--- src/rtl/note_sequencer.sv ---
// Chord arpeggiator: snapshots an 8-slot chord and plays its enabled slots lowest-first over valid/ready.
// Optional define NOTE_SEQ_LOOP_EN: re-snapshot and replay at the end of every pass until stop.
module note_sequencer #(
   parameter int NOTE_W = 6,
   parameter int SLOTS  = 8,
   parameter int CNT_W  = 24
) (
   input  logic                    clk,
   input  logic                    rst_n,
   input  logic                    start,
   input  logic                    stop,
   input  logic [CNT_W-1:0]        step_period,
   input  logic [NOTE_W*SLOTS-1:0] notes,
   input  logic [SLOTS-1:0]        switches,
   output logic [NOTE_W-1:0]       note_out,
   output logic                    note_valid,
   input  logic                    note_ready,
   output logic [$clog2(SLOTS)-1:0] slot_idx,
   output logic                    busy,
   output logic                    chord_done
);

   localparam int IDX_W = $clog2(SLOTS);

   typedef enum logic [1:0] {IDLE, EMIT, GAP} state_t;

   state_t                  r_state, w_state_nxt;
   logic [NOTE_W*SLOTS-1:0] r_shadow, w_shadow_nxt;
   logic [SLOTS-1:0]        r_rem, w_rem_nxt;
   logic [CNT_W-1:0]        r_per, w_per_nxt;
   logic [CNT_W-1:0]        r_cnt, w_cnt_nxt;
   logic [NOTE_W-1:0]       r_note, w_note_nxt;
   logic [IDX_W-1:0]        r_slot, w_slot_nxt;
   logic                    r_valid, w_valid_nxt;
   logic                    r_done, w_done_nxt;
   logic                    r_busy;
   logic                    w_load;
   logic [IDX_W-1:0]        w_first;
   logic [IDX_W-1:0]        w_next;

   function automatic logic [IDX_W-1:0] lowest(input logic [SLOTS-1:0] m);
      lowest = '0;
      for (int unsigned i = SLOTS; i > 0; i--) begin
         if (m[i-1]) lowest = IDX_W'(i - 1);
      end
   endfunction

   assign w_first = lowest(switches);
   assign w_next  = lowest(r_rem);

   always_comb begin
      w_state_nxt  = r_state;
      w_shadow_nxt = r_shadow;
      w_rem_nxt    = r_rem;
      w_per_nxt    = r_per;
      w_cnt_nxt    = r_cnt;
      w_note_nxt   = r_note;
      w_slot_nxt   = r_slot;
      w_valid_nxt  = r_valid;
      w_done_nxt   = 1'b0;
      w_load       = 1'b0;

      if (stop) begin
         w_state_nxt = IDLE;
         w_valid_nxt = 1'b0;
         w_rem_nxt   = '0;
      end else begin
         case (r_state)
            IDLE: w_load = start;
            EMIT: begin
               if (note_ready) begin
                  w_rem_nxt[r_slot] = 1'b0;
                  w_valid_nxt       = 1'b0;
                  w_cnt_nxt         = r_per - CNT_W'(1);
                  w_state_nxt       = GAP;
               end
            end
            GAP: begin
               if (r_cnt == '0) begin
                  if (r_rem != '0) begin
                     w_state_nxt = EMIT;
                     w_slot_nxt  = w_next;
                     w_note_nxt  = r_shadow[w_next*NOTE_W +: NOTE_W];
                     w_valid_nxt = 1'b1;
                  end else begin
                     w_done_nxt  = 1'b1;
`ifdef NOTE_SEQ_LOOP_EN
                     w_load      = 1'b1;
`else
                     w_state_nxt = IDLE;
`endif
                  end
               end else begin
                  w_cnt_nxt = r_cnt - CNT_W'(1);
               end
            end
            default: w_state_nxt = IDLE;
         endcase

         // Snapshot is shared by a fresh start and by the loop-mode wrap
         if (w_load) begin
            w_shadow_nxt = notes;
            w_rem_nxt    = switches;
            w_per_nxt    = (step_period == '0) ? CNT_W'(1) : step_period;
            if (switches != '0) begin
               w_state_nxt = EMIT;
               w_slot_nxt  = w_first;
               w_note_nxt  = notes[w_first*NOTE_W +: NOTE_W];
               w_valid_nxt = 1'b1;
            end else begin
               w_state_nxt = IDLE;
               w_done_nxt  = 1'b1;
            end
         end
      end
   end

   always_ff @(posedge clk or negedge rst_n) begin
      if (!rst_n) begin
         r_state  <= IDLE;
         r_shadow <= '0;
         r_rem    <= '0;
         r_per    <= '0;
         r_cnt    <= '0;
         r_note   <= '0;
         r_slot   <= '0;
         r_valid  <= 1'b0;
         r_done   <= 1'b0;
         r_busy   <= 1'b0;
      end else begin
         r_state  <= w_state_nxt;
         r_shadow <= w_shadow_nxt;
         r_rem    <= w_rem_nxt;
         r_per    <= w_per_nxt;
         r_cnt    <= w_cnt_nxt;
         r_note   <= w_note_nxt;
         r_slot   <= w_slot_nxt;
         r_valid  <= w_valid_nxt;
         r_done   <= w_done_nxt;
         r_busy   <= (w_state_nxt != IDLE);
      end
   end

   assign note_out   = r_note;
   assign note_valid = r_valid;
   assign slot_idx   = r_slot;
   assign busy       = r_busy;
   assign chord_done = r_done;

endmodule

--- config.mk ---
export PLATFORM = ihp-sg13g2
export DESIGN_NAME = note_sequencer
export DESIGN_NICKNAME = d
export VERILOG_FILES = /design/src/rtl/note_sequencer.sv
export SDC_FILE = /design/constraint.sdc
export NUM_CORES = 1
export LEC_CHECK = 0
export BUFFER_PORTS_ARGS = -buffer_cell sg13g2_buf_2
export CAP_MARGIN = 20
export CORE_MARGIN = 30
export CORE_UTILIZATION = 31
export DETAILED_ROUTE_END_ITERATION = 7
export PLACE_DENSITY = 0.45
export SYNTH_ARGS = -nofsm -noshare
export SYNTH_HDL_FRONTEND = slang
export SYNTH_SLANG_ARGS = --single-unit
--- constraint.sdc ---
create_clock -name clk -period 3 [get_ports clk]
set_clock_uncertainty 0.2 [all_clocks]
set_input_delay 0.9 -clock clk [delete_from_list [all_inputs] [get_ports clk]]
set_output_delay 0.9 -clock clk [all_outputs]
set_load 0.02 [all_outputs]
==> impl_metrics.yaml, run 1 <==
setup_path:
  endpoint_kind: "flop"
  crit_chain: "nand2b_2 -> buf_1 -> buf_1 -> mux2_1 -> a21oi_1 -> and4_1 -> buf_1 -> nand2b_2 -> mux2_1 -> a221oi_1"
  worstSetupStartpointType: "flop"
  critical_path_buf_inv_count: 3
  required_ns: 3.02
  slowest_delay_ns: 0.26
  critPathMostFrequentCell: "buf_1"
  cp_max_fo: 8
  crit_arrival_ns: 2.28
  slowest_stage: "and4_1"
  critPathKind: "reg -> reg"
  cp_top_family: "buffers and inverters"
timing:
  whs_ns: 0.106
  period_minus_slack_ns: 2.25
  setup_viol: 0
  fin_setup_tns_ns: 0
  drv_slew: 0
  rsz0062_at_grt: "false"
  period_share_pct: 75.1
  tightest_slew_ns: 0.599
  drv_fanout: 1
  hold_violations: 0
  fmax_ghz: 0.444
  slew_headroom_pct: 76.1
global_route:
  grt_pass1_vias: 6133
  grt_overflow: 0
  grt_pass1_wl_um: 45800
  grt_usage_pct: 5.92
  antenna_found_initial: 0
  grt_max_degree: 17
drt:
  vias_per_cell: 6.66
  drt-total-wl_um: 30300
  wl_per_cell_um: 35.2
  num_vias: 5739
  ant_nets: 0
  dr.pass1.iters: 5
  drc: 0
  first_iter_violations: 265
power_and_ir_drop:
  ir_drop_uv: 8540
  power.leakage_nw: 1610
  powerDensity_mw_per_mm2: 395
cts:
  cts-root-buf: "buf_8"
  cts_setup_buffers: 0
  cts_buffers: 49
  cts_tree: "built"
  cts_max_path_buffers: 3
  cts-htree-levels: 5
  cts_resized: 0
  clock_latency_ns: 0.36
  cts_num_sinks: 118
  clk_pin_slew_ns: 0.02
  ctsHoldBuffers: 0
yosys:
  yosys-top-cells-area: "dfrbpq_1, mux2_1, mux4_1, o21ai_1, nand2_1"
  synth_area_per_cell_um2: 18.3
  synth_flop_cell: "dfrbpq_1"
  yosysSeqAreaShare_pct: 46.5
  synth_top_cell_by_area: "dfrbpq_1"
  yosysMostFrequentCell: "dfrbpq_1"
  yosysUniqueCellTypes: 38
  ys_ff_latch: 118
  ys_warn_count: 1
  synthCells: 679
  netlist_area_mm2: 0.0124
  synth_top_area_share_pct: 46.5
  synth_common_cells: "dfrbpq_1, mux2_1, o21ai_1"
  syn_nets: 764
finish:
  multi_input_area_mm2: 0.00610
  nNetsFinal: 939
  drive_gt1_share_pct: 19.1
  area.growth.synth_to_final_pct: 21.0
  antenna_cells: 0
  seqCellArea_mm2: 0.00578
  fill_cells: 2457
floorplan:
  ios: 97
  die_area_mm2: 0.0677
  die_height_um: 260
  design.core.area_mm2: 0.0392
  die_w_um: 260
  num_rows: 52
  num_tap_cells: 0
  start_util_pct: 31.7
status:
  violations: "max-fanout violations"
  status: "complete, but fails checks"
min_path:
  hp-class: "reg -> reg"
placed_design:
  place.gp.congestion: 0.537
  io_buffers: 96
  hpwl_um: 24500
flow_run:
  drv_cap: 0
placed cells by master, fill, tap and decap left out, types with 6 or more instances in the layout:
| cell | count |
|---|---|
| dfrbpq_1 | 118 |
| mux2_1 | 104 |
| buf_2 | 102 |
| buf_1 | 67 |
| o21ai_1 | 55 |
| nand2_1 | 52 |
| nor2_1 | 42 |
| a21oi_1 | 35 |
| buf_8 | 35 |
| inv_1 | 33 |
| a22oi_1 | 22 |
| nand3_1 | 20 |
| mux4_1 | 20 |
| nand2b_1 | 19 |
| nor3_1 | 18 |
| buf_16 | 16 |
| nor4_1 | 15 |
| or2_1 | 14 |
| and2_1 | 12 |
| nor2b_1 | 10 |
| nand4_1 | 10 |
| a221oi_1 | 8 |
| nand3b_1 | 6 |
| a21o_1 | 6 |
layer usage:
metal,up-vias,global-route usage [%],wire length (um)
Metal1,2928,-,-
Metal2,2706,14.6,16200
Metal3,105,9.56,13500
Metal4,0,0,549
Metal5,-,0,0
sequential cells by signal, indices dropped and copies added (netlist names):
signal      flops
busy            1
chord_done      1
note_out        6
note_valid      1
r_cnt          24
r_per          24
r_rem           8
r_shadow       48
r_state         2
slot_idx        3
worst reg2reg max path, stage delays in order (launching register included):
cell	delay, ns
dfrbpq_1	0.21
nand2b_2	0.15
buf_1	0.19
buf_1	0.20
mux2_1	0.21
a21oi_1	0.16
and4_1	0.26
buf_1	0.19
nand2b_2	0.12
mux2_1	0.15
a221oi_1	0.08
power breakdown:
part	total (mW)	switching [mW]	internal (mW)
Combinational	0.872	0.405	0.466
Clock	2.22	0.634	1.59
Sequential	2.84	0.226	2.62
Total	5.94	1.26	4.67
layout make-up:
cell class	count	share of cell area, %
Multi-Input combinational cell	490	40.6
Clock inverter	10	0.362
Inverter	24	0.881
Sequential cell	118	38.5
Timing Repair Buffer	171	9.71
Clock buffer	49	10.0
stage by stage:
| step | instances | setup WS [ns] | util [%] | area (um^2) | total power, mW |
|---|---|---|---|---|---|
| after floorplan | 679 | 0.787 | - | 12400 | 3.42 |
| after global placement | 803 | 0.451 | 34.3 | 13500 | 3.72 |
| after detailed placement | 803 | 0.396 | 34.3 | 13500 | 3.73 |
| after CTS | 862 | 0.686 | 38.3 | 15000 | 5.97 |
| after global routing | 862 | 0.473 | 38.3 | 15000 | 6.18 |
| final | 862 | 0.747 | 38.3 | 15000 | 5.94 |
worst paths after layout:
path | depth (start not counted) | slack (ns) | end | start
min | 2 | 0.11 | note_valid$_DFF_PN0_ | note_valid$_DFF_PN0_
max in group asynchronous | 4 | 1.30 | r_shadow[28]$_DFFE_PN0P_ | rst_n
max reg2reg | 10 | 0.75 | r_cnt[23]$_DFFE_PN0P_ | r_state[0]$_DFF_PN0_
min reg2reg | 2 | 0.11 | note_valid$_DFF_PN0_ | note_valid$_DFF_PN0_
max | 10 | 0.75 | r_cnt[23]$_DFFE_PN0P_ | r_state[0]$_DFF_PN0_
min in group asynchronous | 1 | 0.57 | r_shadow[0]$_DFFE_PN0P_ | rst_n
cell families after synthesis:
family | count (synthesis) | share of synthesized area (%)
flip-flops | 118 | 46.5
buffers and inverters | 71 | 4.40
AO/OA/AOI/OAI | 126 | 10.0
XOR/XNOR | 4 | 0.467
multiplexers | 125 | 21.5
AND/OR/NAND/NOR | 235 | 17.1
Note: power is estimated with default switching activity, not from simulation.
==> run 2: changes to the inputs <==
clock period = 2.31 ns   (was 3 ns; I/O delays follow)
==> impl_metrics.yaml, run 2 (synthesized netlist as in run 1, its figures left out) <==
min_path:
  hp-class: "reg -> reg"
  whs_path_depth: 2
  hp-start: "note_valid$_DFF_PN0_"
cts:
  ctsHoldBuffers: 0
  cts-root-buf: "buf_8"
  cts_tree: "built"
  cts_buffers: 49
  clk_pin_slew_ns: 0.02
  cts-htree-levels: 5
  cts_resized: 0
  cts_num_sinks: 118
  cts_setup_buffers: 0
  cts_max_path_buffers: 3
  clock_latency_ns: 0.37
floorplan:
  start_util_pct: 31.7
  ios: 97
  design.core.area_mm2: 0.0392
  die_w_um: 260
  num_rows: 52
  die_height_um: 260
  die_area_mm2: 0.0677
  num_tap_cells: 0
timing:
  slew_headroom_pct: 84.6
  period_share_pct: 89.8
  setup_viol: 0
  rsz0062_at_grt: "false"
  tightest_slew_ns: 0.386
  fin_setup_tns_ns: 0
  period_minus_slack_ns: 2.07
  hold_violations: 0
  fmax_ghz: 0.482
  layout_setup_ws_ns: 0.236
  drv_fanout: 1
  drv_slew: 0
placed_design:
  hpwl_um: 25200
  preCtsSetupSlack_ns: 0.135
  place.gp.congestion: 0.538
  placed_cells: 809
  io_buffers: 96
drt:
  ant_nets: 0
  drt-total-wl_um: 31500
  num_vias: 5884
  drc: 0
  wl_metal2_um: 16400
  first_iter_violations: 311
  dr.pass1.iters: 5
  metal4_length_um: 877
  vias_per_cell: 6.78
  wl_per_cell_um: 36.3
  route.metal3.wl_um: 14200
finish:
  top_register: "r_shadow"
  stdcell_count: 868
  largest_reg_flops: 48
  drive_gt1_share_pct: 20.0
  final_cell_mix: "dfrbpq_1, buf_2, mux2_1, buf_1, o21ai_1"
  antenna_cells: 0
  fin_util_pct: 38.6
  top_regs: "r_shadow (48), r_cnt (24), r_per (24)"
  layout_commonest_cell: "dfrbpq_1"
  area.growth.synth_to_final_pct: 21.8
  nNetsFinal: 945
status:
  status: "complete, but fails checks"
  violations: "max-fanout violations"
global_route:
  grt_usage_pct: 6.17
  grt_pass1_wl_um: 47700
  grt_overflow: 0
  antenna_found_initial: 0
  grt_max_degree: 17
  grt_pass1_vias: 6464
setup_path:
  r2r_start: "r_state[0]$_DFF_PN0_"
  endpoint_kind: "flop"
  crit_arrival_ns: 2.10
  cp_max_fo: 8
  required_ns: 2.34
  crit_start: "r_state[0]$_DFF_PN0_"
  critPathKind: "reg -> reg"
  worstSetupStartpointType: "flop"
  ff2ff_path_depth: 10
power_and_ir_drop:
  power.leakage_nw: 1610
  ir_drop_uv: 5250
  powerDensity_mw_per_mm2: 513
flow_run:
  drv_cap: 0
==> run 2: final timing paths <==
kind | end | slack, ns
worst max register to register | r_cnt[23]$_DFFE_PN0P_ | 0.24
worst min register to register | note_valid$_DFF_PN0_ | 0.09
min in group asynchronous | r_shadow[9]$_DFFE_PN0P_ | 0.38
worst min-delay path | note_valid$_DFF_PN0_ | 0.09
worst max-delay path | r_cnt[23]$_DFFE_PN0P_ | 0.24
max in group asynchronous | r_cnt[9]$_DFFE_PN0P_ | 0.99
==> run 2: where the power goes <==
group          internal, mW  switching, mW
Clock                  2.06          0.837
Sequential             3.40          0.287
Combinational         0.618          0.558
==> run 2: final cells by class <==
cell class	count	area [um^2]
Inverter	24	132
Clock buffer	49	1500
Multi-Input combinational cell	490	6100
Clock inverter	10	54.4
Sequential cell	118	5780
Timing Repair Buffer	177	1570
Fill cell	2460	24100
==> run 2: routing by layer <==
layer | GRT usage, % | part of all wire [%] | up-vias
Metal4 | 0.144 | 2.8 | 0
Metal1 | - | - | 2937
Metal3 | 9.95 | 45 | 129
Metal2 | 15.1 | 52 | 2818
Metal5 | 0 | 0 | -
==> run 2: per-stage QoR <==
step	hold WS (ns)	power, mW	cell area, um^2
floorplan	0.0752	4.44	12400
global placement	0.0930	4.86	13600
detailed placement	0.0931	4.88	13600
CTS	0.0997	7.80	15100
global route	0.126	8.08	15100
finish	0.0942	7.76	15100
==> run 2: critical path, stage by stage, from the launching register on <==
cell,delay (ns)
dfrbpq_1,0.20
nand2b_2,0.20
buf_8,0.13
buf_8,0.09
mux2_1,0.15
a21oi_1,0.21
and4_1,0.30
buf_2,0.15
nand2b_2,0.09
mux2_1,0.14
a221oi_1,0.07
==> run 3: changes to the inputs <==
RECOVER_POWER = 50   (was default)
==> impl_metrics.yaml, run 3 (synthesized netlist as in run 1, its figures left out) <==
cts:
  cts-htree-levels: 5
  cts_max_path_buffers: 3
  cts_num_sinks: 118
  cts_setup_buffers: 0
  cts-root-buf: "buf_8"
  clk_pin_slew_ns: 0.02
  cts_tree: "built"
  clock_latency_ns: 0.37
  ctsHoldBuffers: 0
  cts_buffers: 49
  cts_resized: 0
drt:
  dr.pass1.iters: 4
  drt-total-wl_um: 31500
  wl_per_cell_um: 36.3
  num_vias: 5864
  ant_nets: 0
  first_iter_violations: 289
  drc: 0
  vias_per_cell: 6.76
setup_path:
  endpoint_kind: "flop"
  crit_chain: "nand2b_2 -> buf_8 -> buf_8 -> mux2_1 -> a21oi_1 -> and4_1 -> buf_2 -> nand2b_2 -> mux2_1 -> a221oi_1"
  ff2ff_path_depth: 10
  cp_max_fo: 8
  r2r_start: "r_state[0]$_DFF_PN0_"
  slowest_stage: "and4_1"
  slowest_delay_ns: 0.30
  crit_start: "r_state[0]$_DFF_PN0_"
  crit_arrival_ns: 2.10
  critPathKind: "reg -> reg"
  required_ns: 2.34
  worstSetupStartpointType: "flop"
min_path:
  hp-class: "reg -> reg"
  whs_path_depth: 2
  hp-start: "note_valid$_DFF_PN0_"
power_and_ir_drop:
  p_total_mw: 7.76
  power.leakage_nw: 1610
  ir_drop_uv: 5250
  powerDensity_mw_per_mm2: 513
timing:
  period_minus_slack_ns: 2.07
  hold_violations: 0
  fmax_ghz: 0.482
  setup_viol: 0
  fin_setup_tns_ns: 0
  slew_headroom_pct: 83.1
  tightest_slew_ns: 0.425
  period_share_pct: 89.8
  drv_fanout: 1
  rsz0062_at_grt: "false"
  drv_slew: 0
finish:
  stdcell_count: 868
  top_register: "r_shadow"
  area.growth.synth_to_final_pct: 21.6
  largest_reg_flops: 48
  drive_gt1_share_pct: 19.1
  design_area_mm2: 0.0151
  final_cell_mix: "dfrbpq_1, mux2_1, buf_2, buf_1, o21ai_1"
  nNetsFinal: 945
  antenna_cells: 0
  top_regs: "r_shadow (48), r_cnt (24), r_per (24)"
  layout_commonest_cell: "dfrbpq_1"
floorplan:
  die_area_mm2: 0.0677
  die_height_um: 260
  num_tap_cells: 0
  start_util_pct: 31.7
  design.core.area_mm2: 0.0392
  ios: 97
  num_rows: 52
  die_w_um: 260
status:
  status: "complete, but fails checks"
  violations: "max-fanout violations"
flow_run:
  drv_cap: 0
global_route:
  grt_pass1_vias: 6464
  antenna_found_initial: 0
  grt_pass1_wl_um: 47700
  grt_usage_pct: 6.17
  grt_overflow: 0
  grt_max_degree: 17
placed_design:
  hpwl_um: 25200
  postPlaceCellArea_mm2: 0.0136
  io_buffers: 96
  place.gp.congestion: 0.538
  placed_cells: 809
[run 3: power breakdown]
| part | switching [mW] | internal (mW) | total (mW) |
|---|---|---|---|
| Clock | 0.835 | 2.06 | 2.90 |
| Combinational | 0.558 | 0.615 | 1.17 |
| Sequential | 0.286 | 3.40 | 3.68 |
[run 3: cell type report]
| class | count | area (um^2) |
|---|---|---|
| fillers | 2466 | 24100 |
| multi-input cells | 490 | 6100 |
| flip-flops and latches | 118 | 5780 |
| repair buffers | 177 | 1540 |
| clock buffers | 49 | 1500 |
| inverters | 24 | 132 |
| clock inverters | 10 | 54.4 |
[run 3: through the flow]
stage	worst slack [ns]	hold slack [ns]	utilization (%)
2_1_floorplan	0.304	0.0752	-
3_3_place_gp	0.167	0.0930	34.6
3_5_place_dp	0.135	0.0931	34.6
4_1_cts	0.247	0.0997	38.6
5_1_grt	0.0730	0.127	38.5
6_report	0.237	0.0950	38.5
[run 3: final timing paths]
kind	end	slack, ns
max	r_cnt[23]$_DFFE_PN0P_	0.24
min	note_valid$_DFF_PN0_	0.1
max reg2reg	r_cnt[23]$_DFFE_PN0P_	0.24
min reg2reg	note_valid$_DFF_PN0_	0.1
max in group asynchronous	r_cnt[9]$_DFFE_PN0P_	0.83
min in group asynchronous	r_shadow[9]$_DFFE_PN0P_	0.48
[run 3: routing by layer]
| metal | routed length, um | GRT usage, % | vias to the layer above |
|---|---|---|---|
| Metal1 | - | - | 2937 |
| Metal3 | 14200 | 9.95 | 129 |
| Metal4 | 748 | 0.144 | 0 |
| Metal2 | 16500 | 15.1 | 2798 |
| Metal5 | 0 | 0 | - |
[run 3: critical path: cells and delay by family (launching register included)]
family	cells	cell delay (ns)
compound gates	2	0.28
simple gates	3	0.59
flops	1	0.20
mux	2	0.29
buf+inv	3	0.37
